==> src/rtl/uart_tx_arb_pkg.sv <==
// Shared definitions for the UART TX FIFO write-port arbiter:
// FSM encodings and a constant-width helper.
package uart_tx_arb_pkg;

  typedef enum logic [0:0] {
    ARB_IDLE = 1'b0,
    ARB_LOCK = 1'b1
  } arb_state_e;

  // Bits needed to index 'value' distinct items; never returns less than 1.
  function automatic int clog2(input int value);
    int r;
    r = 0;
    for (int v = value - 1; v > 0; v = v >> 1) begin
      r = r + 1;
    end
    return (r < 1) ? 1 : r;
  endfunction

endpackage

==> src/rtl/uart_tx_arb_rr_pick.sv <==
// Round-robin pick: first set request found scanning upward from the
// index just after the previous winner, wrapping at NUM_REQ.
module rr_pick
  import uart_tx_arb_pkg::*;
#(
  parameter int NUM_REQ = 4
) (
  input  logic [NUM_REQ-1:0]        req_i,
  input  logic [clog2(NUM_REQ)-1:0] last_grant_i,
  output logic                      any_o,
  output logic [clog2(NUM_REQ)-1:0] idx_o
);

  localparam int IW = clog2(NUM_REQ);

  // Scan last_grant+1 .. last_grant+NUM_REQ (mod NUM_REQ); first hit wins.
  always_comb begin
    int j;
    logic [IW-1:0] jj;
    any_o = 1'b0;
    idx_o = '0;
    j     = 0;
    jj    = '0;
    for (int k = 1; k <= NUM_REQ; k++) begin
      j = int'(last_grant_i) + k;
      if (j >= NUM_REQ) begin
        j = j - NUM_REQ;
      end
      jj = IW'(j);
      if (!any_o && req_i[jj]) begin
        any_o = 1'b1;
        idx_o = jj;
      end
    end
  end

endmodule

==> src/rtl/uart_tx_arb.sv <==
// Round-robin arbiter sharing the UART TX FIFO write port among NUM_REQ
// valid/ready requesters. A grant is held for a whole packet so bytes
// from different sources never interleave; long or stalled packets are
// cut by a burst limit or an idle timeout.
//
//  state    | meaning
//  ---------+-------------------------------------------------------------
//  ARB_IDLE | no owner; pick next requester round-robin (no beat moves)
//  ARB_LOCK | grant_id owns the FIFO port until last/burst limit/timeout
module uart_tx_arb
  import uart_tx_arb_pkg::*;
#(
  parameter int NUM_REQ    = 4,
  parameter int DATA_WIDTH = 16,
  parameter int MAX_BURST  = 16,
  parameter int IDLE_TO    = 8
) (
  input  logic                          clk,
  input  logic                          rst,
  input  logic                          arb_en,
  input  logic [NUM_REQ-1:0]            req_valid,
  input  logic [NUM_REQ-1:0]            req_last,
  input  logic [NUM_REQ*DATA_WIDTH-1:0] req_data,
  output logic [NUM_REQ-1:0]            req_ready,
  input  logic                          full_tx,
  output logic                          wr_en,
  output logic [DATA_WIDTH-1:0]         tx_din_fifo,
  output logic [clog2(NUM_REQ)-1:0]     grant_id,
  output logic                          busy,
  output logic                          burst_cut
);

  localparam int IW = clog2(NUM_REQ);
  localparam int BW = clog2(MAX_BURST + 1);
  localparam int TW = clog2(IDLE_TO + 1);

  arb_state_e            state_q, state_d;
  logic [IW-1:0]         grant_id_q, grant_id_d;
  logic [IW-1:0]         last_grant_q, last_grant_d;
  logic [BW-1:0]         beat_cnt_q, beat_cnt_d;
  logic [TW-1:0]         idle_cnt_q, idle_cnt_d;
  logic                  burst_cut_q, burst_cut_d;
  logic [DATA_WIDTH-1:0] dout_q, dout_d;

  logic                  pick_any;
  logic [IW-1:0]         pick_idx;
  logic                  owner_valid;
  logic                  owner_last;
  logic [DATA_WIDTH-1:0] owner_data;
  logic                  drop;

  rr_pick #(
    .NUM_REQ (NUM_REQ)
  ) u_rr_pick (
    .req_i        (req_valid),
    .last_grant_i (last_grant_q),
    .any_o        (pick_any),
    .idx_o        (pick_idx)
  );

  // Select the current owner's handshake signals and payload.
  always_comb begin
    owner_valid = 1'b0;
    owner_last  = 1'b0;
    owner_data  = '0;
    for (int i = 0; i < NUM_REQ; i++) begin
      if (grant_id_q == IW'(i)) begin
        owner_valid = req_valid[i];
        owner_last  = req_last[i];
        owner_data  = req_data[i*DATA_WIDTH +: DATA_WIDTH];
      end
    end
  end

  // Next-state logic, counters and the combinational FIFO write strobe.
  always_comb begin
    state_d      = state_q;
    grant_id_d   = grant_id_q;
    last_grant_d = last_grant_q;
    beat_cnt_d   = beat_cnt_q;
    idle_cnt_d   = idle_cnt_q;
    burst_cut_d  = 1'b0;
    dout_d       = dout_q;
    req_ready    = '0;
    wr_en        = 1'b0;
    drop         = 1'b0;
    case (state_q)
      ARB_IDLE: begin
        if (arb_en && pick_any) begin
          grant_id_d = pick_idx;
          beat_cnt_d = '0;
          idle_cnt_d = '0;
          state_d    = ARB_LOCK;
        end
      end
      ARB_LOCK: begin
        req_ready[grant_id_q] = !full_tx;
        if (owner_valid && !full_tx) begin
          wr_en      = 1'b1;
          dout_d     = owner_data;
          beat_cnt_d = beat_cnt_q + BW'(1);
          idle_cnt_d = '0;
          // A natural end of packet wins over the burst limit on the same beat.
          if (owner_last) begin
            drop = 1'b1;
          end else if (beat_cnt_q == BW'(MAX_BURST - 1)) begin
            drop        = 1'b1;
            burst_cut_d = 1'b1;
          end
        end else if (!owner_valid) begin
          if (idle_cnt_q == TW'(IDLE_TO - 1)) begin
            drop        = 1'b1;
            burst_cut_d = 1'b1;
          end else begin
            idle_cnt_d = idle_cnt_q + TW'(1);
          end
        end else begin
          // Stalled by a full FIFO with valid held: not idle, never times out.
          idle_cnt_d = '0;
        end
        if (drop) begin
          state_d      = ARB_IDLE;
          last_grant_d = grant_id_q;
          beat_cnt_d   = '0;
          idle_cnt_d   = '0;
        end
      end
      default: begin
        state_d = ARB_IDLE;
      end
    endcase
  end

  assign tx_din_fifo = dout_d;
  assign grant_id    = grant_id_q;
  assign busy        = (state_q == ARB_LOCK);
  assign burst_cut   = burst_cut_q;

  // State register with synchronous reset; last_grant resets so index 0 wins first.
  always_ff @(posedge clk) begin
    if (rst) begin
      state_q      <= ARB_IDLE;
      grant_id_q   <= '0;
      last_grant_q <= IW'(NUM_REQ - 1);
      beat_cnt_q   <= '0;
      idle_cnt_q   <= '0;
      burst_cut_q  <= 1'b0;
      dout_q       <= '0;
    end else begin
      state_q      <= state_d;
      grant_id_q   <= grant_id_d;
      last_grant_q <= last_grant_d;
      beat_cnt_q   <= beat_cnt_d;
      idle_cnt_q   <= idle_cnt_d;
      burst_cut_q  <= burst_cut_d;
      dout_q       <= dout_d;
    end
  end

endmodule

==> config.mk <==
export PLATFORM = ihp-sg13g2
export DESIGN_NAME = uart_tx_arb
export DESIGN_NICKNAME = d
export VERILOG_FILES = /design/src/rtl/uart_tx_arb_pkg.sv /design/src/rtl/uart_tx_arb_rr_pick.sv /design/src/rtl/uart_tx_arb.sv
export SDC_FILE = /design/constraint.sdc
export NUM_CORES = 1
export LEC_CHECK = 0
export BUFFER_PORTS_ARGS = -buffer_cell sg13g2_buf_2
export CAP_MARGIN = 20
export CORE_MARGIN = 20
export CORE_UTILIZATION = 53
export CTS_CLUSTER_DIAMETER = 150
export DETAILED_ROUTE_END_ITERATION = 8
export HOLD_SLACK_MARGIN = 0.03
export PLACE_DENSITY = 0.9
export SKIP_CTS_REPAIR_TIMING = 1
export SYNTH_ARGS = -nofsm -noshare
export SYNTH_HDL_FRONTEND = slang
export SYNTH_SLANG_ARGS = --single-unit
==> constraint.sdc <==
create_clock -name clk -period 3.02 [get_ports clk]
set_clock_uncertainty 0.2 [all_clocks]
set_input_delay 0.604 -clock clk [delete_from_list [all_inputs] [get_ports clk]]
set_output_delay 0.604 -clock clk [all_outputs]
set_load 0.05 [all_outputs]
==> impl_metrics.toml, run 1 <==
[sta]
period_share_pct = 86.7
final_hold_viol_count = 0
finalSetupTns_ns = 0
rsz0062_at_grt = "false"
setup_slack_ns = 0.400
hold-worst-slack_ns = 0.0781
maxClockFrequency_ghz = 0.382
setup_viol = 0
worst_slew_pin_tran_ns = 0.376
drv_slew = 0
drv_fanout = 0
final_period_minus_worst_setup_slack_ns = 2.62
worst_slew_margin_relative_to_its_limit_pct = 85.0

[power]
comb_power_share_pct = 19.5
p_leak_uw = 0.134
peakVddDrop_v = 0.00154
power.net_switching_uw = 194
power_density_mw_per_mm2 = 197
p_int_uw = 774
clkPwrFrac_pct = 21.0
share_of_total_power_consumed_by_net_switching_pct = 20.0
seq_power_share_pct = 59.5

[global_routing]
grt_pass1_vias = 1905
grt_max_degree = 9
grt_remaining_overflow = 0
grt_first_pass_wirelength_um = 13300
grt.total_usage_pct = 8.05
number_of_antenna_violations_at_the_first_check_in_global_routing = 0

[die]
nWellTaps = 0
die_height_um = 124
io-pin-count = 101
die-area_sq_mm = 0.0153
die_width_um = 124
std_cell_rows = 21
initial_core_utilization_pct = 56.3
core_area_sq_mm = 0.00659

[layout]
final.fill_count = 300
number_of_antenna_repair_diodes = 0
layout_cell_share_with_drive_strength_beyond_1_pct = 33.2
multiInputGateArea_sq_mm = 0.00197
final_net_count = 411
area.growth.synth_to_final_pct = 32.4
final_core_util_pct = 74.5
layout.cells.most_common = "sg13g2_buf_2"
final_cells = 334
layout_common_cells = "sg13g2_buf_2, sg13g2_dfrbpq_1, sg13g2_tiehi"
layout.area.seq_sq_mm = 0.00152

[critical_path]
arrival_time_worst_endpoint_ns = 1.82
worst_setup_path_start_kind = "input port"
timing.critical_path.required_ns = 2.22
worst-setup-path-type = "in2out"
crit_family = "multiplexers"
worst-path-buf-inv = 3
crit_chain = "buf_2 -> mux4_1 -> nor2b_2 -> nand2_2 -> buf_1 -> mux2_1 -> buf_2"
cpMostUsedCell = "sg13g2_buf_2"
r2r_cells = 7
logic_depth_of_the_worst_setup_path_including_buffers = 7
worst_path_largest_cell_delay_ns = 0.28
slowest_stage = "sg13g2_mux4_1"
critPathCaptureType = "output pin"
crit_fanout = 8

[cts]
htreeDepth = 3
clock-sinks = 31
clock_latency_of_the_later_clocked_register_in_the_worst_skew_pair_ns = 0.22
tritoncts = "built"
cts-root-to-sink-buffers = 2
worst_setup_hold_path_clk_slew_ns = 0.03
root_buffer = "sg13g2_buf_4"
cts-buffers-inserted = 9

[placed_design]
pre_cts_ws_ns = 0.419
gp_routability_congestion = 0.614
portBuffers = 100
post-place-cells = 324
hpwl_um = 7480

[detailed_routing]
drt_first_iter_violations = 128
final_routed_wirelength_across_all_metal_layers_um = 8840
route.detailed.vias_per_inst = 5.64
drt_pre_antenna_iters = 4
route.detailed.drc = 0
via_count = 1883
routed_wire_length_per_instance_um = 26.5
ant_nets = 0

[logic_synthesis]
post_synth_main_area_contributors = "sg13g2_dfrbpq_1, sg13g2_mux4_1, sg13g2_mux2_1"
synth_area_per_cell_sq_um = 19.3
synth_warnings = 1
netlist_instances = 192
ys_types = 31
synth.cell_area_sq_mm = 0.00371
synthDominantCellAreaShare_pct = 40.9
synth_sequential_area_ratio_pct = 40.9
yosys_register_bits = 31
synth_largest_area_cell = "sg13g2_dfrbpq_1"

[job]
max_cap_violations = 0

[hold_path]
min_delay_path_depth = 2
hold_class = "reg2reg"

[outcome]
run_status = "finished clean"
## worst min-delay path: cells and delay by family (launching register included)
kind	cells	cell delay (ns)
simple gates	1	0.04
flops	1	0.18
compound gates	1	0.03
## cell usage after synthesis, drive strengths merged
| master | number |
|---|---|
| inv | 11 |
| a22oi | 1 |
| tiehi | 1 |
| or2 | 5 |
| nor2 | 13 |
| mux4 | 18 |
| nand3 | 2 |
| nor4 | 1 |
| and3 | 3 |
| or4 | 1 |
| dfrbpq | 31 |
| or3 | 1 |
| buf | 11 |
| a21oi | 12 |
| a221oi | 2 |
| nand3b | 2 |
| nor2b | 21 |
| a21o | 2 |
| nand2b | 6 |
| mux2 | 19 |
| o21ai | 7 |
| and4 | 1 |
| nor3 | 7 |
| nand4 | 1 |
| and2 | 4 |
| nand2 | 9 |
## final timing paths
path	start	to	slack (ns)
hold reg to reg	beat_cnt_q[4]	beat_cnt_q[4]	0.08
setup reg to reg	grant_id[1]	beat_cnt_q[0]	0.86
setup / recovery	req_valid[2]	tx_din_fifo[10]	0.40
hold / removal	beat_cnt_q[4]	beat_cnt_q[4]	0.08
## cell families (layout without fill, tap and decap cells)
group	Yosys count	in the layout	share of synthesized area [%]
buffers and inverters	22	134	5.77
AO/OA/AOI/OAI	24	24	6.40
AND/OR/NAND/NOR	77	77	18.9
flip-flops	31	31	40.9
multiplexers	37	37	27.8
other	1	31	0.196
## layout make-up
class / count / area share (%)
clock inverter: 1 / 0.111
sequential: 31 / 30.9
multi-input combinational: 138 / 40.1
inverter: 11 / 1.22
clock buffer: 9 / 2.66
timing repair buffer: 113 / 20.4
tie: 31 / 4.58
## routing by layer
| metal | GRT usage, % | wire length [um] | part of all wire (%) | vias to the layer above |
|---|---|---|---|---|
| Metal1 | - | - | - | 983 |
| Metal2 | 22.6 | 5160 | 58 | 843 |
| Metal3 | 11.1 | 3420 | 39 | 57 |
| Metal4 | 0 | 257 | 2.9 | 0 |
| Metal5 | 0 | 0 | 0 | - |
## power by group through the flow
stage	Combinational [uW]	Sequential [uW]	Clock, uW
after global routing	200	576	229
final	189	576	204
after detailed placement	187	581	0
after CTS	188	575	210
after global placement	183	581	0
after floorplan	127	583	0
## registers in the layout, summed over array words and instances, names as in the netlist
register / flops
beat_cnt_q: 5
grant_id: 2
idle_cnt_q: 4
dout_q: 16
busy: 1
burst_cut: 1
last_grant_q: 2
## stage by stage
stage	total power (uW)	cell area, sq um
global route	1000	4910
detailed placement	769	4780
floorplan	710	3930
CTS	973	4910
finish	968	4910
global placement	765	4780
No activity file was read; power rests on OpenSTA's default activity.
==> run 2: changes to the inputs <==
Settings changed: ABC_AREA set to 1, CORE_UTILIZATION 53 to 54.
==> run 2 against run 1 <==
Against the previous run:
- maximum frequency shrank 0.91%
- sequential cell count did not move
- critical path depth is 5 higher
- non-clock buffer count rose by 6
- critical path type is now reg2out
==> impl_metrics.toml, run 2 <==
[power]
comb_power_share_pct = 23.5
clkPwrFrac_pct = 20.0
seq_power_share_pct = 56.5
power_density_mw_per_mm2 = 203
power.net_switching_uw = 265
share_of_total_power_consumed_by_net_switching_pct = 25.4
peakVddDrop_v = 0.00347
p_int_uw = 779
p_leak_uw = 0.129

[placed_design]
pre_cts_ws_ns = 0.430
portBuffers = 100
gp_routability_congestion = 0.528
hpwl_um = 8740
placedInstanceArea_sq_mm = 0.00501

[critical_path]
arrival_time_worst_endpoint_ns = 1.84
worst_setup_path_start_kind = "flip-flop"
worst_path_largest_cell_delay_ns = 0.22
worst-setup-path-type = "reg2out"
slowest_stage = "sg13g2_dfrbpq_1"
timing.critical_path.required_ns = 2.22
crit_family = "buffers and inverters"
worst-path-buf-inv = 5
crit_chain = "buf_1 -> nor2_2 -> nand2_2 -> nand2_2 -> nor2_2 -> nor2_2 -> buf_1 -> buf_1 -> nor2b_1 -> a21oi_2 -> inv_1 -> buf_2"
critPathCaptureType = "output pin"
crit_fanout = 8

[hold_path]
hold_class = "reg2reg"

[logic_synthesis]
yosys_register_bits = 31
synth_sequential_area_ratio_pct = 38.6
yosys.cell_count.top_type = "sg13g2_nand2_1"
ys.flop_type = "sg13g2_dfrbpq_1"
netlist_instances = 301
synth_common_cells = "sg13g2_nand2_1, sg13g2_inv_1, sg13g2_a22oi_1, sg13g2_nor2_1, sg13g2_dfrbpq_1"
synth_largest_area_cell = "sg13g2_dfrbpq_1"
synth.cell_area_sq_mm = 0.00393
synth_warnings = 1
ys_types = 23
synthDominantCellAreaShare_pct = 38.6
synth_area_per_cell_sq_um = 13.1
post_synth_main_area_contributors = "sg13g2_dfrbpq_1, sg13g2_a22oi_1, sg13g2_nand2_1"

[sta]
drv_fanout = 0
finalSetupTns_ns = 0
maxClockFrequency_ghz = 0.378
worst_slew_pin_tran_ns = 0.297
rsz0062_at_grt = "false"
worst_slew_margin_relative_to_its_limit_pct = 88.1
setup_viol = 0
final_hold_viol_count = 0
final_period_minus_worst_setup_slack_ns = 2.64
setup_slack_ns = 0.376
period_share_pct = 87.5
drv_slew = 0

[layout]
layout.cells.most_common = "sg13g2_buf_2"
layout.area.seq_sq_mm = 0.00152
multiInputGateArea_sq_mm = 0.00200
area.growth.synth_to_final_pct = 30.9
number_of_antenna_repair_diodes = 0
largest_register_ff_count = 16
fin_area_sq_mm = 0.00515
layout_common_cells = "sg13g2_buf_2, sg13g2_nand2_1, sg13g2_inv_1"
layout_top_registers = "dout_q: 16 flops, beat_cnt_q: 5 flops, idle_cnt_q: 4 flops"
layout_cell_share_with_drive_strength_beyond_1_pct = 30.9
final.fill_count = 324
registers.top_by_ff_count = "dout_q"
final_core_util_pct = 76.4
final_net_count = 524

[detailed_routing]
drt_pre_antenna_iters = 4
drt_first_iter_violations = 156
route.detailed.vias_per_inst = 5.45
via_count = 2436
ant_nets = 0
final_routed_wirelength_across_all_metal_layers_um = 10200
routed_wire_length_per_instance_um = 22.9
route.detailed.drc = 0

[cts]
tritoncts = "built"
htreeDepth = 3
worst_setup_hold_path_clk_slew_ns = 0.04
root_buffer = "sg13g2_buf_4"
clock_latency_of_the_later_clocked_register_in_the_worst_skew_pair_ns = 0.22
clock-sinks = 31
cts-buffers-inserted = 9
cts-root-to-sink-buffers = 2

[global_routing]
number_of_antenna_violations_at_the_first_check_in_global_routing = 0
grt.total_usage_pct = 9.13
grt_pass1_vias = 2494
grt_first_pass_wirelength_um = 15900
grt_remaining_overflow = 0
grt_max_degree = 9

[die]
io-pin-count = 101
die_width_um = 125
initial_core_utilization_pct = 58.3
core_area_sq_mm = 0.00674
std_cell_rows = 21
die-area_sq_mm = 0.0157
die_height_um = 125
nWellTaps = 0

[outcome]
run_status = "finished clean"

[job]
max_cap_violations = 0
## run 2: cell types whose count changed after synthesis, moves of 16 or more
cell / before / now
sg13g2_a22oi_1: 1 / 33
sg13g2_nand2_1: 8 / 48
sg13g2_mux4_1: 18 / 0
sg13g2_a21oi_2: 0 / 16
sg13g2_mux2_1: 19 / 0
sg13g2_inv_1: 11 / 40
sg13g2_nor2_1: 13 / 33
## run 2: worst min-delay path, cell delays in order (launching register included)
cell	delay [ns]
sg13g2_dfrbpq_1	0.17
sg13g2_inv_1	0.05
sg13g2_nor3_1	0.04
## run 2: path summary, 6_finish.rpt
path                            depth (start not counted)              end  slack, ns           from
worst max-delay path                                   12  tx_din_fifo[11]       0.38    grant_id[0]
worst min-delay path                                    2    idle_cnt_q[3]        0.1  idle_cnt_q[3]
worst max register to register                         11       dout_q[11]       1.20    grant_id[0]
worst min register to register                          2    idle_cnt_q[3]        0.1  idle_cnt_q[3]
## run 2: layer usage
metal | GRT usage (%) | vias to the layer above | routed length (um)
Metal5 | 0 | - | 0
Metal1 | - | 1273 | -
Metal4 | 0 | 0 | 454
Metal3 | 11.5 | 84 | 3540
Metal2 | 27.1 | 1079 | 6240
## run 2: kinds of logic (layout without fill, tap and decap cells)
family | count (synthesis) | in the layout | synth area share, %
AO/OA/AOI/OAI | 73 | 73 | 20.5
XOR/XNOR | 4 | 4 | 1.48
buffers and inverters | 53 | 169 | 10.2
flip-flops | 31 | 31 | 38.6
other | 1 | 31 | 0.185
AND/OR/NAND/NOR | 139 | 139 | 28.9
## run 2: power groups by stage
stage          Combinational (uW)  Sequential, uW  Clock, uW
3_5_place_dp                  243             596          0
3_3_place_gp                  235             595          0
6_report                      246             590        209
5_1_grt                       269             591        229
2_1_floorplan                 161             599          0
4_1_cts                       244             590        211
## run 2: through the flow
step | instances | hold WS [ns] | total power, uW
floorplan | 331 | 0.0589 | 760
global placement | 437 | 0.0752 | 830
detailed placement | 437 | 0.0866 | 838
CTS | 447 | 0.0970 | 1050
global route | 447 | 0.118 | 1090
finish | 447 | 0.0977 | 1040
## run 2: final cells by class
type,instances,share of cell area (%)
multi-input cells,216,38.9
inverters,40,4.23
repair buffers,119,20.3
tie cells,31,4.37
clock inverters,1,0.106
flip-flops and latches,31,29.5
clock buffers,9,2.54
==> run 3: changes to the inputs <==
Settings changed: CORE_UTILIZATION 54 to 47, PLACE_DENSITY 0.9 to 0.8.
==> run 3 against run 2 <==
Against the previous run:
- die area up 10%
- first-iteration DRC count up 4.5%
- wire length down 5.5%
==> impl_metrics.toml, run 3 (same netlist as run 2, synthesis figures left out) <==
[job]
max_cap_violations = 0

[detailed_routing]
wl_metal3_um = 3850
drt_first_iter_violations = 163
routed_wire_length_per_instance_um = 21.6
ant_nets = 0
route.detailed.drc = 0
final_routed_wirelength_across_all_metal_layers_um = 9670
metal2Wirelength_um = 5400
top_layer = "Metal5"
route.detailed.vias_per_inst = 5.19
drt_pre_antenna_iters = 4
via_count = 2325
metal4WireLength_um = 424

[die]
nWellTaps = 0
die_width_um = 131
die_height_um = 131
initial_core_utilization_pct = 49.6
io-pin-count = 101
std_cell_rows = 23
die-area_sq_mm = 0.0173
core_area_sq_mm = 0.00793

[power]
comb_power_share_pct = 23.2
share_of_total_power_consumed_by_net_switching_pct = 24.8
power.net_switching_uw = 258
power_density_mw_per_mm2 = 201
peakVddDrop_v = 0.00207
p_leak_uw = 0.199
p_int_uw = 780
seq_power_share_pct = 56.9
clkPwrFrac_pct = 19.9

[cts]
tritoncts = "built"
cts-buffers-inserted = 9
htreeDepth = 3
worst_setup_hold_path_clk_slew_ns = 0.04
clock_latency_of_the_later_clocked_register_in_the_worst_skew_pair_ns = 0.22
cts-root-to-sink-buffers = 2
clock-sinks = 31
root_buffer = "sg13g2_buf_4"

[global_routing]
grt.total_usage_pct = 7.82
grt_first_pass_wirelength_um = 14900
number_of_antenna_violations_at_the_first_check_in_global_routing = 0
grt_max_degree = 9
grt_remaining_overflow = 0
grt_pass1_vias = 2371

[critical_path]
crit_chain = "buf_2 -> nand2b_1 -> nor2_2 -> buf_2 -> buf_1 -> nor2b_1 -> a21oi_2 -> inv_1 -> buf_2"
worst-setup-path-type = "in2out"
crit_family = "buffers and inverters"
crit_fanout = 8
timing.critical_path.required_ns = 2.22
worst_path_largest_cell_delay_ns = 0.20
critPathCaptureType = "output pin"
worst-path-buf-inv = 5
slowest_stage = "sg13g2_buf_1"
arrival_time_worst_endpoint_ns = 1.72
cpMostUsedCell = "sg13g2_buf_2"
worst_setup_path_start_kind = "input port"
crit_path_start = "full_tx"
worstReg2RegStart = "grant_id[1]"

[placed_design]
placedInstanceArea_sq_mm = 0.00502
portBuffers = 100
hpwl_um = 8370
gp_routability_congestion = 0.610
post-place-cells = 438

[sta]
worst_slew_margin_relative_to_its_limit_pct = 90.1
setup_viol = 0
drv_fanout = 0
maxClockFrequency_ghz = 0.396
hold-worst-slack_ns = 0.0894
worst_slew_pin_tran_ns = 0.249
drv_slew = 0
finalSetupTns_ns = 0
period_share_pct = 83.6
rsz0062_at_grt = "false"
final_hold_viol_count = 0
final_period_minus_worst_setup_slack_ns = 2.52

[layout]
final.fill_count = 432
layout.cells.most_common = "sg13g2_buf_2"
layout_top_registers = "dout_q: 16 flops, beat_cnt_q: 5 flops, idle_cnt_q: 4 flops"
final_core_util_pct = 65.1
layout_cell_share_with_drive_strength_beyond_1_pct = 31.0
layout_common_cells = "sg13g2_buf_2, sg13g2_nand2_1, sg13g2_inv_1"
area.growth.synth_to_final_pct = 31.1
number_of_antenna_repair_diodes = 0
fin_area_sq_mm = 0.00516
registers.top_by_ff_count = "dout_q"
final_net_count = 525
largest_register_ff_count = 16
final_cells = 448

[outcome]
run_status = "finished clean"

[hold_path]
hold_start = "idle_cnt_q[3]"
hold_class = "reg2reg"
==> run 3: changes by cell type in the layout (fill, tap and decap cells not counted), sizes merged <==
cell | previous run | this run
buf | 128 | 129
==> run 3: area by class of cell <==
class / instances / area (sq um) / area share [%]
multi-input cells: 216 / 2000 / 38.9
flip-flops and latches: 31 / 1520 / 29.4
repair buffers: 120 / 1060 / 20.5
tie cells: 31 / 225 / 4.36
inverters: 40 / 218 / 4.22
clock buffers: 9 / 131 / 2.53
clock inverters: 1 / 5.44 / 0.106
==> run 3: final timing paths <==
path	end	slack (ns)	cells after the start
setup / recovery	tx_din_fifo[6]	0.50	9
hold / removal	idle_cnt_q[3]	0.09	2
setup reg to reg	beat_cnt_q[4]	1.17	13
hold reg to reg	idle_cnt_q[3]	0.09	2
==> run 3: worst min-delay path, stage by stage, from the launching register on <==
cell and delay [ns]:
sg13g2_dfrbpq_1 0.17, sg13g2_inv_1 0.05, sg13g2_nor3_1 0.04
==> run 3: power by group through the flow <==
stage	clock network (uW)	logic, uW	registers, uW
floorplan	0	161	599
global placement	0	236	595
detailed placement	0	240	596
global route	230	265	591
CTS	213	241	590
finish	206	241	590
==> run 3: per-layer routing <==
| layer | up-vias | track usage (%) |
|---|---|---|
| Metal4 | 2 | 0 |
| Metal3 | 69 | 11.3 |
| Metal1 | 1273 | - |
| Metal2 | 981 | 21.2 |
| Metal5 | - | 0 |
==> run 3: stage by stage <==
step	power (uW)	setup slack, ns
6_report	1040	0.496
5_1_grt	1090	0.283
4_1_cts	1040	0.483
3_5_place_dp	836	0.494
3_3_place_gp	831	0.526
2_1_floorplan	760	0.885
